## src/rtl/stopwatch_mux_core.sv

```systemverilog
// stopwatch_mux_core: BCD stopwatch with debounced buttons, lap freeze and a multiplexed 7-segment scan
//   clk_in          system clock, the only clock domain
//   reset           asynchronous active-low reset
//   start_stop_btn  raw button; each accepted press toggles running
//   lap_btn         raw button; freezes or releases the displayed value
//   clear           synchronous clear of count, run state, overflow and lap hold
//   seg             active-high segments a..g for the selected digit
//   digit_en        one-hot active-high digit select
//   count_bcd       live BCD count, digit i at [4i+3:4i]
//   running         high while counting
//   overflow        sticky flag set when the count wraps past its maximum
module stopwatch_mux_core #(
    parameter int CLK_HZ          = 50_000_000,
    parameter int TICK_HZ         = 10,
    parameter int NUM_DIGITS      = 4,
    parameter int SEXAGESIMAL     = 1,
    parameter int DEBOUNCE_CYCLES = 500_000,
    parameter int SCAN_HZ         = 1000
) (
    input  logic                    clk_in,
    input  logic                    reset,
    input  logic                    start_stop_btn,
    input  logic                    lap_btn,
    input  logic                    clear,
    output logic [6:0]              seg,
    output logic [NUM_DIGITS-1:0]   digit_en,
    output logic [4*NUM_DIGITS-1:0] count_bcd,
    output logic                    running,
    output logic                    overflow
);
    localparam int TICK_DIV = CLK_HZ / TICK_HZ;
    localparam int SCAN_DIV = CLK_HZ / SCAN_HZ;
    localparam int PW = $clog2(TICK_DIV);
    localparam int SW = $clog2(SCAN_DIV);
    localparam int DW = $clog2(DEBOUNCE_CYCLES);
    localparam int IW = $clog2(NUM_DIGITS);
    localparam int CW = 4 * NUM_DIGITS;
    localparam logic [PW-1:0] P_MAX = PW'(TICK_DIV - 1);
    localparam logic [SW-1:0] S_MAX = SW'(SCAN_DIV - 1);
    localparam logic [DW-1:0] DB_MAX = DW'(DEBOUNCE_CYCLES - 1);
    localparam logic [IW-1:0] I_MAX = IW'(NUM_DIGITS - 1);
    localparam logic [NUM_DIGITS-1:0] ONE = NUM_DIGITS'(1);

    function automatic logic [6:0] decode(input logic [3:0] v);
        case (v)
            4'd0: decode = 7'h3F;
            4'd1: decode = 7'h06;
            4'd2: decode = 7'h5B;
            4'd3: decode = 7'h4F;
            4'd4: decode = 7'h66;
            4'd5: decode = 7'h6D;
            4'd6: decode = 7'h7D;
            4'd7: decode = 7'h07;
            4'd8: decode = 7'h7F;
            4'd9: decode = 7'h6F;
            default: decode = 7'h00;
        endcase
    endfunction

    // bit 0 = start/stop, bit 1 = lap
    logic [1:0]          sync1_q, sync1_d, sync2_q, sync2_d, level_q, level_d, prev_q, prev_d, press;
    logic [1:0][DW-1:0]  dbc_q, dbc_d;
    logic [PW-1:0]       presc_q, presc_d;
    logic [CW-1:0]       count_q, count_d, lap_q, lap_d, disp;
    logic                running_q, running_d, overflow_q, overflow_d, hold_q, hold_d, tick, carry;
    logic [SW-1:0]       scan_q, scan_d;
    logic [IW-1:0]       idx_q, idx_d;
    logic [NUM_DIGITS-1:0] digit_en_q, digit_en_d;
    logic [6:0]          seg_q, seg_d;

    // A level flips only after DEBOUNCE_CYCLES consecutive disagreeing samples
    always_comb begin
        sync1_d = {lap_btn, start_stop_btn};
        sync2_d = sync1_q;
        prev_d  = level_q;
        level_d = level_q;
        dbc_d   = '0;
        for (int b = 0; b < 2; b++) begin
            if (sync2_q[b] != level_q[b]) begin
                dbc_d[b]   = (dbc_q[b] == DB_MAX) ? '0 : dbc_q[b] + 1'b1;
                level_d[b] = (dbc_q[b] == DB_MAX) ? ~level_q[b] : level_q[b];
            end
        end
    end

    assign press = level_q & ~prev_q;

    always_comb begin
        tick    = running_q && (presc_q == P_MAX);
        carry   = tick;
        count_d = count_q;
        // Ripple increment; carry left set after the top digit means every digit wrapped
        for (int i = 0; i < NUM_DIGITS; i++) begin
            if (carry) begin
                if (count_q[4*i +: 4] == ((SEXAGESIMAL != 0 && i == 2) ? 4'd5 : 4'd9)) begin
                    count_d[4*i +: 4] = 4'd0;
                end else begin
                    count_d[4*i +: 4] = count_q[4*i +: 4] + 4'd1;
                    carry             = 1'b0;
                end
            end
        end
        presc_d    = running_q ? (tick ? '0 : presc_q + 1'b1) : presc_q;
        overflow_d = overflow_q | carry;
        running_d  = running_q ^ press[0];
        hold_d     = hold_q;
        lap_d      = lap_q;
        // The latched lap value includes a tick landing in the same cycle
        if (press[1] && hold_q) begin
            hold_d = 1'b0;
        end else if (press[1] && running_q) begin
            hold_d = 1'b1;
            lap_d  = count_d;
        end
        if (clear) begin
            running_d  = 1'b0;
            count_d    = '0;
            presc_d    = '0;
            overflow_d = 1'b0;
            hold_d     = 1'b0;
        end
    end

    // Scan outputs are computed from next-state values so enable and segments switch together
    always_comb begin
        disp       = hold_d ? lap_d : count_d;
        scan_d     = (scan_q == S_MAX) ? '0 : scan_q + 1'b1;
        idx_d      = (scan_q != S_MAX) ? idx_q : (idx_q == I_MAX) ? '0 : idx_q + 1'b1;
        digit_en_d = ONE << idx_d;
        seg_d      = decode(disp[{idx_d, 2'b00} +: 4]);
    end

    always_ff @(posedge clk_in or negedge reset) begin
        if (!reset) begin
            sync1_q    <= '0;
            sync2_q    <= '0;
            level_q    <= '0;
            prev_q     <= '0;
            dbc_q      <= '0;
            presc_q    <= '0;
            count_q    <= '0;
            lap_q      <= '0;
            running_q  <= 1'b0;
            overflow_q <= 1'b0;
            hold_q     <= 1'b0;
            scan_q     <= '0;
            idx_q      <= '0;
            digit_en_q <= ONE;
            seg_q      <= 7'h3F;
        end else begin
            sync1_q    <= sync1_d;
            sync2_q    <= sync2_d;
            level_q    <= level_d;
            prev_q     <= prev_d;
            dbc_q      <= dbc_d;
            presc_q    <= presc_d;
            count_q    <= count_d;
            lap_q      <= lap_d;
            running_q  <= running_d;
            overflow_q <= overflow_d;
            hold_q     <= hold_d;
            scan_q     <= scan_d;
            idx_q      <= idx_d;
            digit_en_q <= digit_en_d;
            seg_q      <= seg_d;
        end
    end

    assign seg       = seg_q;
    assign digit_en  = digit_en_q;
    assign count_bcd = count_q;
    assign running   = running_q;
    assign overflow  = overflow_q;
endmodule

```

## config.mk

```make
export PLATFORM = asap7
export DESIGN_NAME = stopwatch_mux_core
export DESIGN_NICKNAME = d
export VERILOG_FILES = /design/src/rtl/stopwatch_mux_core.sv
export SDC_FILE = /design/constraint.sdc
export NUM_CORES = 1
export LEC_CHECK = 0
export ABC_AREA = 1
export ABC_CLOCK_PERIOD_IN_PS = 1260
export BUFFER_PORTS_ARGS = -buffer_cell BUFx2_ASAP7_75t_R
export CORE_AREA = 1 1 17.5 17.7
export CORNER = TC
export CTS_CLUSTER_SIZE = 30
export DETAILED_ROUTE_END_ITERATION = 7
export DIE_AREA = 0 0 18.5 18.7
export HOLD_SLACK_MARGIN = 6.0
export PLACE_DENSITY = 0.69
export SLEW_MARGIN = 10
export SYNTH_ARGS = -nofsm -noshare
export SYNTH_HDL_FRONTEND = slang
export SYNTH_SLANG_ARGS = --single-unit
```

## constraint.sdc

```tcl
# times in ps, capacitances in fF
create_clock -name clk_in -period 1260 [get_ports clk_in]
set_input_delay 252 -clock clk_in [delete_from_list [all_inputs] [get_ports clk_in]]
set_output_delay 252 -clock clk_in [all_outputs]
set_load 2 [all_outputs]
```

==> reports/metrics.yaml, run 1 <==
status:
  status: "complete, no violations"
place:
  gp_congestion: 0.555
  hpwl_mm: 1.52
  portBuffers: 33
  placed_area_um2: 127
  dp_slack_ps: 517
setup_path:
  crit_buf_inv: 3
  cp_common_cell: "NOR2x1"
  path_cells: "BUFx2, INVx1, AND2x4, INVx8, NAND3x1, AOI21x1, NOR2x1, OAI21x1, NOR2x1, NOR2x1, XOR2x2"
  endpoint_kind: "register"
  cp_max_fo: 23
  start_kind: "input pin"
  slowest_delay_ps: 134
  crit_family: "buffers and inverters"
  rrSetupSlack_ps: 696
  critPathSlowestCell: "INVx1"
  path_class: "input pin to register"
  required_ps: 1322
  arrival_ps: 721
routing:
  route.m3.wl_mm: 1.02
  vias: 7402
  drtPass1Iterations: 3
  vias_per_cell: 6.34
  wl_m2_um: 799
  drtAntennaViolNets: 0
  drt_wl_total_mm: 1.98
  wl_m4_um: 129
  drc: 0
  initialDrtViolationCount: 177
  routedWlPerCell_um: 1.70
clock_tree:
  cts_htree_levels: 4
  cts_post_setup_buffers_inserted: 0
  clk_pin_slew_worst_paths_ps: 16
  hold_buffers: 0
  cts-resized-gates: 0
  numCtsBuffers: 17
  clock-sinks: 133
  clock_path_buffers: 2
  cts_tree: "built"
  cts_root_buf: "BUFx4"
  insertion_delay_ps: 87
floorplan:
  core_um2: 271
  start_util: 0.435
  die_w_um: 18.5
  die-area_um2: 346
  num_rows: 61
  die_h_um: 18.7
  num_io_pins: 34
global_route:
  grt_max_degree: 75
  grt_pass1_vias: 6919
  grtUsageTotal: 0.0728
  overflow: 0
  grt_pass1_wl_mm: 3.28
power_and_ir_drop:
  ir_drop_mv: 1.01
  p_sw_frac: 0.302
  internal_power_w: 0.000142
  seq_power_share: 0.359
  p_leak_nw: 99.8
  p_sw_w: 0.0000614
  p_total_w: 0.000203
  combPwrFrac: 0.046
  power.density_mw_per_mm2: 1540
  clock_power_share: 0.595
sta:
  grt_setup_unrepaired: "no"
  finalCriticalPeriod_ps: 660
  tightest_slew_ps: 245
  fin_setup_tns_ps: 0
  fin_crit_sh: 0.524
  fmax_ghz: 1.52
  slew_headroom: 0.233
  setup_viol: 0
  finalWorstSetupSlack_ps: 600
  final_hold_viol_count: 0
  clock_skew_ps: 7.40
  holdWs_ps: 47.0
  slew_violations: 0
synthesis:
  ys_seq_area_frac: 0.427
  syn_area_um2: 118
  synth_cell_types: 44
  avgSynthCellArea_um2: 0.136
  yosysWarnings: 1
  synthCells: 865
  ys_ff_latch: 133
final_layout:
  layout-drive-gt1-share: 0.209
  finish.instance_area_um2: 132
  final_nets: 1038
  mostFrequentLayoutCells: "INVx1 (140), DFFASRHQNx1 (133), TIEHIx1 (133)"
  n_antenna_cell: 0
  area_growth_pct: 12.2
  layout_commonest_cell: "INVx1"
min_path:
  worstHoldPathType: "register to register"
flow_run:
  cap_violations: 0
## worst reg2reg max path, stage by stage, from the launching register on
cell         delay [ps]
DFFASRHQNx1         102
INVx5                31
AND3x2              108
INVx8                32
OAI21x1              15
AND2x4               47
INVx8                35
NAND3x1              31
AOI21x1              20
NOR2x1               16
OAI21x1              34
NOR2x1               21
NOR2x1               20
XOR2x2               37
## power groups by stage
stage / combinational, W / clock, W / sequential [W]
final: 0.00000934 / 0.000121 / 0.0000730
after floorplan: 0.00000627 / 0 / 0.0000747
after detailed placement: 0.00000928 / 0 / 0.0000748
after CTS: 0.00000929 / 0.000123 / 0.0000730
after global placement: 0.00000925 / 0 / 0.0000748
after global routing: 0.0000101 / 0.000127 / 0.0000729
## final timing paths
check                                 from    endpoint  cells past startpoint
worst max-delay path                 clear      seg[0]                     11
worst min-delay path            sync1_q[0]  sync2_q[0]                      1
worst max register to register     running      seg[0]                     13
worst min register to register  sync1_q[0]  sync2_q[0]                      1
max in group asynchronous            reset   dbc_q[13]                      2
min in group asynchronous            reset      seg[6]                      1
## stage by stage
stage	utilization	cells
after detailed placement	0.470	1136
final	0.488	1167
after global placement	0.470	1136
after CTS	0.488	1167
after global routing	0.488	1167
after floorplan	-	997
## layout make-up
class	instances	area [um^2]
Clock buffer	21	3.97
Tie cell	133	5.82
Tap cell	122	3.56
Multi-Input combinational cell	556	57.5
Sequential cell	133	50.4
Timing Repair Buffer	34	2.52
Fill cell	1384	139
Clock inverter	10	0.904
Inverter	158	7.61
## synth_stat cells, drive strengths merged
master     instances  area [um^2]
XOR2              16         2.57
AO32               1        0.117
AOI211             3        0.525
NAND2             97         9.01
OA211              3        0.350
INV              158         7.61
AO31               1        0.233
AND3              58         5.25
OR2                7        0.612
AOI221             1        0.204
OR4                4        0.408
OAI21             51         5.95
AOI22              1        0.146
OR3               14         1.24
NOR3               2        0.321
AO21              28         2.45
OA21              26         2.65
AOI21             37         4.32
NAND3             19         3.31
AND4              13         1.34
DFFASRHQN        133         50.4
BUF               17         2.38
AND5               3        0.350
TIEHI              1       0.0437
XNOR2              1        0.160
NOR2             124         11.8
AND2              46         4.20
## layer usage
metal	global-route usage	vias up	share of wire
M7	0	-	0
M6	0	0	0
M5	0.0166	0	0.017
M4	0.0190	36	0.065
M3	0.149	275	0.52
M2	0.171	4161	0.40
M1	-	2930	-
## logic make-up after synthesis
family	Yosys count	share of synthesized area
and+or+nand+nor	387	0.321
buffers and inverters	175	0.0846
AOI/OAI and AO/OA	152	0.144
DFF	133	0.427
xor gates and xnor gates	17	0.0231
other	1	0.000371
## state kept, by name (all words and copies together), names as in the netlist
signal and flops:
count_bcd 16, overflow 1, prev_q 2, scan_q 16, idx_q 2, hold_q 1, sync1_q 2, dbc_q 38
digit_en 4, running 1, presc_q 23, sync2_q 2, seg 7, level_q 2, lap_q 16
Note: power is estimated with default switching activity, not from simulation.
==> run 2: changes to the inputs <==
Settings changed: ABC_CLOCK_PERIOD_IN_PS 1260 to 680.
Clock period 1260 ps to 680 ps, I/O delays scaled along.
==> reports/metrics.yaml, run 2 (synthesized netlist as in run 1, its figures left out) <==
status:
  status: "complete, no violations"  # unchanged
routing:
  drtAntennaViolNets: 0  # unchanged
  wl_m2_um: 803  # was 799 um
  wl_m4_um: 125  # was 129 um
  drt_wl_total_mm: 1.99  # was 1.98 mm
  vias: 7367  # was 7402
  routedWlPerCell_um: 1.70  # about the same
  drtPass1Iterations: 3  # unchanged
  vias_per_cell: 6.30  # was 6.34
  initialDrtViolationCount: 142  # was 177
  drc: 0  # unchanged
  route.m3.wl_mm: 1.03  # was 1.02 mm
place:
  placed_area_um2: 128  # was 127 um^2
  gp_congestion: 0.563  # was 0.555
  portBuffers: 33  # unchanged
  hpwl_mm: 1.51  # was 1.52 mm
min_path:
  hp-start: "sync1_q[0]"  # unchanged
  worstHoldPathType: "register to register"  # unchanged
final_layout:
  final_nets: 1040  # was 1038
  layout_commonest_cell: "INVx1"  # unchanged
  largest_reg_flops: 38  # unchanged
  n_antenna_cell: 0  # unchanged
  largest-register: "dbc_q"  # unchanged
  layout-drive-gt1-share: 0.210  # was 0.209
  area_growth_pct: 12.4  # was 12.2%
  reg_top3: "dbc_q: 38 flops, presc_q: 23 flops"  # unchanged
  finish.instance_area_um2: 133  # was 132 um^2
  mostFrequentLayoutCells: "INVx1 (140), DFFASRHQNx1 (133), TIEHIx1 (133)"  # unchanged
sta:
  grt_setup_unrepaired: "no"  # unchanged
  finalCriticalPeriod_ps: 479
  slew_violations: 0  # unchanged
  setup_viol: 0  # unchanged
  fin_crit_sh: 0.705
  fmax_ghz: 2.09
  holdWs_ps: 47.1  # was 47.0 ps
  final_hold_viol_count: 0  # unchanged
  fin_setup_tns_ps: 0  # unchanged
  clock_skew_ps: 5.56  # was 7.40 ps
  tightest_slew_ps: 200  # was 245 ps
  slew_headroom: 0.374  # was 0.233
setup_path:
  required_ps: 743  # was 1322 ps
  crit_family: "simple AND/OR/NAND/NOR gates"  # was buffers and inverters
  path_cells: "INVx5, AND3x2, INVx8, OAI21x1, AND2x4, INVx8, NAND3x1, AOI21x1, NOR2x1, OAI21x1, XOR2x2, AND2x2, OAI21x1"  # was BUFx2, INVx1, AND2x4, INVx8, NAND3x1, AOI21x1, NOR2x1, OAI21x1, NOR2x1, NOR2x1, XOR2x2
  rrSetupSlack_ps: 201  # was 696 ps
  cp-startpoint: "running"  # was clear
  r2r-start: "running"  # unchanged
  critPathSlowestCell: "DFFASRHQNx1"  # was INVx1
  cp_common_cell: "OAI21x1"  # was NOR2x1
  start_kind: "register"  # was input pin
  slowest_delay_ps: 100  # was 134 ps
  arrival_ps: 542  # was 721 ps
  cp_max_fo: 19  # was 23
  endpoint_kind: "register"  # unchanged
  path_class: "register to register"  # was input pin to register
  crit_buf_inv: 3  # unchanged
floorplan:
  die-area_um2: 346  # unchanged
  die_w_um: 18.5  # unchanged
  num_io_pins: 34  # unchanged
  start_util: 0.435  # unchanged
  core_um2: 271  # unchanged
  die_h_um: 18.7  # unchanged
  num_rows: 61  # unchanged
clock_tree:
  cts_root_buf: "BUFx4"  # unchanged
  cts_htree_levels: 4  # unchanged
  cts_tree: "built"  # unchanged
  cts-resized-gates: 0  # unchanged
  clock-sinks: 133  # unchanged
  clock_path_buffers: 2  # unchanged
  insertion_delay_ps: 85  # was 87 ps
  numCtsBuffers: 17  # unchanged
  hold_buffers: 0  # unchanged
  clk_pin_slew_worst_paths_ps: 15  # was 16 ps
  cts_post_setup_buffers_inserted: 0  # unchanged
power_and_ir_drop:
  p_leak_nw: 100  # was 99.8 nW
  power.density_mw_per_mm2: 2850  # was 1540 mW/mm^2
  ir_drop_mv: 1.76  # was 1.01 mV
global_route:
  grtUsageTotal: 0.0736  # was 0.0728
  grt_pass1_vias: 6992  # was 6919
  grt_pass1_wl_mm: 3.35  # was 3.28 mm
  grt_max_degree: 78  # was 75
  overflow: 0  # unchanged
flow_run:
  cap_violations: 0  # unchanged
==> run 2: cell types whose count changed in the layout (fill, tap and decap cells not counted) <==
cell | previous run | this run
BUFx3 | 1 | 2
BUFx6f | 0 | 1
==> run 2: report_power, final <==
group	total, W	internal, W	leakage, nW	switching [W]
Combinational	0.0000175	0.00000274	73.7	0.0000146
Sequential	0.000135	0.000135	19.6	0.000000767
Clock	0.000225	0.000126	6.89	0.0000986
==> run 2: per-stage QoR <==
step | utilization | power (W) | worst slack, ps | std cells
6_report | 0.489 | 0.000377 | 201 | 1169
5_1_grt | 0.489 | 0.000389 | 184 | 1169
4_1_cts | 0.489 | 0.000380 | 205 | 1169
3_5_place_dp | 0.471 | 0.000156 | 184 | 1138
3_3_place_gp | 0.471 | 0.000156 | 187 | 1138
2_1_floorplan | - | 0.000150 | 252 | 997
==> run 2: final timing paths <==
check / cells after the start / to
min reg2reg: 1 / sync2_q[0]
min: 1 / sync2_q[0]
max: 13 / seg[1]
max in group asynchronous: 2 / presc_q[5]
max reg2reg: 13 / seg[1]
min in group asynchronous: 1 / lap_q[8]
==> run 2: final cells by class <==
type | instances | area [um^2]
clock buffers | 21 | 3.97
clock inverters | 10 | 0.904
fillers | 1406 | 139
inverters | 158 | 7.61
multi-input cells | 556 | 57.5
flip-flops and latches | 133 | 50.4
well taps | 122 | 3.56
tie cells | 133 | 5.82
repair buffers | 36 | 2.76
==> run 2: layer usage <==
layer  vias up  GRT usage  share of wire
M7           -          0              0
M2        4158      0.173           0.40
M3         245      0.150           0.52
M1        2934          -              -
M6           0          0              0
M5           0     0.0186          0.018
M4          30     0.0190          0.063
==> run 3: changes to the inputs <==
Settings changed: ABC_CLOCK_PERIOD_IN_PS 680 to 455.
Clock period 680 ps to 455 ps, I/O delays scaled along.
==> reports/metrics.yaml, run 3 (synthesized netlist as in run 1, its figures left out) <==
status:
  status: "complete, no violations"  # unchanged
power_and_ir_drop:
  ir_drop_mv: 3.46  # was 1.76 mV
  p_leak_nw: 106  # was 100 nW
  p_total_w: 0.000571  # was 0.000377 W
  power.density_mw_per_mm2: 4230  # was 2850 mW/mm^2
final_layout:
  layout-drive-gt1-share: 0.228  # was 0.210
  ff_latch_area_um2: 50.4  # unchanged
  mostFrequentLayoutCells: "INVx1 (140), DFFASRHQNx1 (133), TIEHIx1 (133)"  # unchanged
  layout_commonest_cell: "INVx1"  # unchanged
  largest-register: "dbc_q"  # unchanged
  final_nets: 1064  # was 1040
  fin_util: 0.498  # was 0.489
  multiInputGateArea_um2: 57.5  # unchanged
  reg_top3: "dbc_q: 38 flops, presc_q: 23 flops"  # unchanged
  n_antenna_cell: 0  # unchanged
  largest_reg_flops: 38  # unchanged
  area_growth_pct: 14.4  # was 12.4%
  fillers: 1404  # was 1406
floorplan:
  start_util: 0.435  # unchanged
  num_rows: 61  # unchanged
  core_um2: 271  # unchanged
  die_h_um: 18.7  # unchanged
  die_w_um: 18.5  # unchanged
  num_io_pins: 34  # unchanged
  die-area_um2: 346  # unchanged
clock_tree:
  insertion_delay_ps: 85  # about the same
  cts-resized-gates: 0  # unchanged
  clock-sinks: 133  # unchanged
  clock_path_buffers: 2  # unchanged
  cts_root_buf: "BUFx4"  # unchanged
  numCtsBuffers: 17  # unchanged
  cts_htree_levels: 4  # unchanged
  cts_tree: "built"  # unchanged
  clk_pin_slew_worst_paths_ps: 16  # was 15 ps
flow_run:
  cap_violations: 0  # unchanged
sta:
  fmax_ghz: 2.28  # was 2.09 GHz
  slew_violations: 0  # unchanged
  clock_skew_ps: 6.06  # was 5.56 ps
  finalCriticalPeriod_ps: 439  # was 479 ps
  fin_crit_sh: 0.965  # was 0.705
  final_hold_viol_count: 0  # unchanged
  slew_headroom: 0.574  # was 0.374
  holdWs_ps: 25.3  # was 47.1 ps
  tightest_slew_ps: 136  # was 200 ps
  setup_viol: 0  # unchanged
global_route:
  grt_max_degree: 57  # was 78
  grtUsageTotal: 0.0756  # was 0.0736
  grt_pass1_vias: 7143  # was 6992
  grt_pass1_wl_mm: 3.41  # was 3.35 mm
  overflow: 0  # unchanged
routing:
  route.m3.wl_mm: 1.04  # was 1.03 mm
  drtAntennaViolNets: 0  # unchanged
  vias_per_cell: 6.36  # was 6.30
  vias: 7586  # was 7367
  wl_m4_um: 151  # was 125 um
  drt_wl_total_mm: 2.06  # was 1.99 mm
  wl_m2_um: 837  # was 803 um
  routedWlPerCell_um: 1.73  # was 1.70 um
  initialDrtViolationCount: 141  # was 142
  drtPass1Iterations: 3  # unchanged
  drc: 0  # unchanged
setup_path:
  arrival_ps: 505  # was 542 ps
  crit_buf_inv: 2  # was 3
  slowest_delay_ps: 79  # was 100 ps
  endpoint_kind: "register"  # unchanged
  crit_family: "simple AND/OR/NAND/NOR gates"  # unchanged
  critPathSlowestCell: "DFFASRHQNx1"  # unchanged
  required_ps: 520  # was 743 ps
  path_cells: "INVx4, NAND2x2, OR3x2, INVx4, NAND3x2, NOR2x2, AO31x2, NAND3x1, AOI21x1, NOR2x1, OAI21x1, NOR2x2, XOR2x2"  # was INVx5, AND3x2, INVx8, OAI21x1, AND2x4, INVx8, NAND3x1, AOI21x1, NOR2x1, OAI21x1, XOR2x2, AND2x2, OAI21x1
  cp_max_fo: 7  # was 19
  rrSetupSlack_ps: 16  # was 201 ps
  start_kind: "register"  # unchanged
  path_class: "register to register"  # unchanged
place:
  gp_congestion: 0.579  # was 0.563
  hpwl_mm: 1.54  # was 1.51 mm
  portBuffers: 33  # unchanged
min_path:
  worstHoldPathType: "input pin to register"  # was register to register
[run 3: cell count changes in the layout (fill, tap and decap cells not counted), sizes merged]
| cell | change |
|---|---|
| INV | -1 |
| BUF | +25 |
[run 3: path summary, 6_finish.rpt]
path                              start  depth (start not counted)          end
setup / recovery           count_bcd[3]                         13       seg[0]
hold / removal                  lap_btn                          2   sync1_q[1]
setup reg to reg           count_bcd[3]                         13       seg[0]
hold reg to reg              sync1_q[1]                          1   sync2_q[1]
max in group asynchronous         reset                          2  presc_q[15]
min in group asynchronous         reset                          1       seg[6]
[run 3: stage by stage]
stage | TNS [ps] | std cells | instance area, um^2 | setup WS, ps
final | 0 | 1193 | 135 | 15.9
after global routing | -2.71 | 1193 | 135 | -2.31
after CTS | 0 | 1188 | 134 | 13.1
after detailed placement | 0 | 1155 | 129 | 11.3
after global placement | 0 | 1155 | 129 | 17.8
after floorplan | 0 | 997 | 124 | 36.3
[run 3: final cells by class]
class / instances / share of cell area
Clock inverter: 9 / 0.00627
Clock buffer: 22 / 0.0304
Inverter: 158 / 0.0564
Tap cell: 122 / 0.0264
Tie cell: 133 / 0.0431
Multi-Input combinational cell: 556 / 0.426
Timing Repair Buffer: 60 / 0.0375
Sequential cell: 133 / 0.374
[run 3: report_power, final]
group / switching (W) / internal, W / leakage [nW] / total (W)
combinational: 0.0000224 / 0.00000479 / 78.9 / 0.0000273
sequential: 0.00000113 / 0.000201 / 19.6 / 0.000202
clock: 0.000148 / 0.000194 / 7.04 / 0.000342
[run 3: timing repair]
| item | CTS | global route |
|---|---|---|
| hold buffers | 2 | 0 |
| setup buffers | 0 | 5 |
| endpoints found under the setup margin | 0 | 6 |
| hold endpoints to repair | 2 | 0 |
[run 3: metal layers]
metal  GRT usage  part of all wire
M7             0                 0
M6             0                 0
M2         0.182              0.41
M3         0.154              0.50
M4        0.0173             0.073
M5        0.0159             0.015
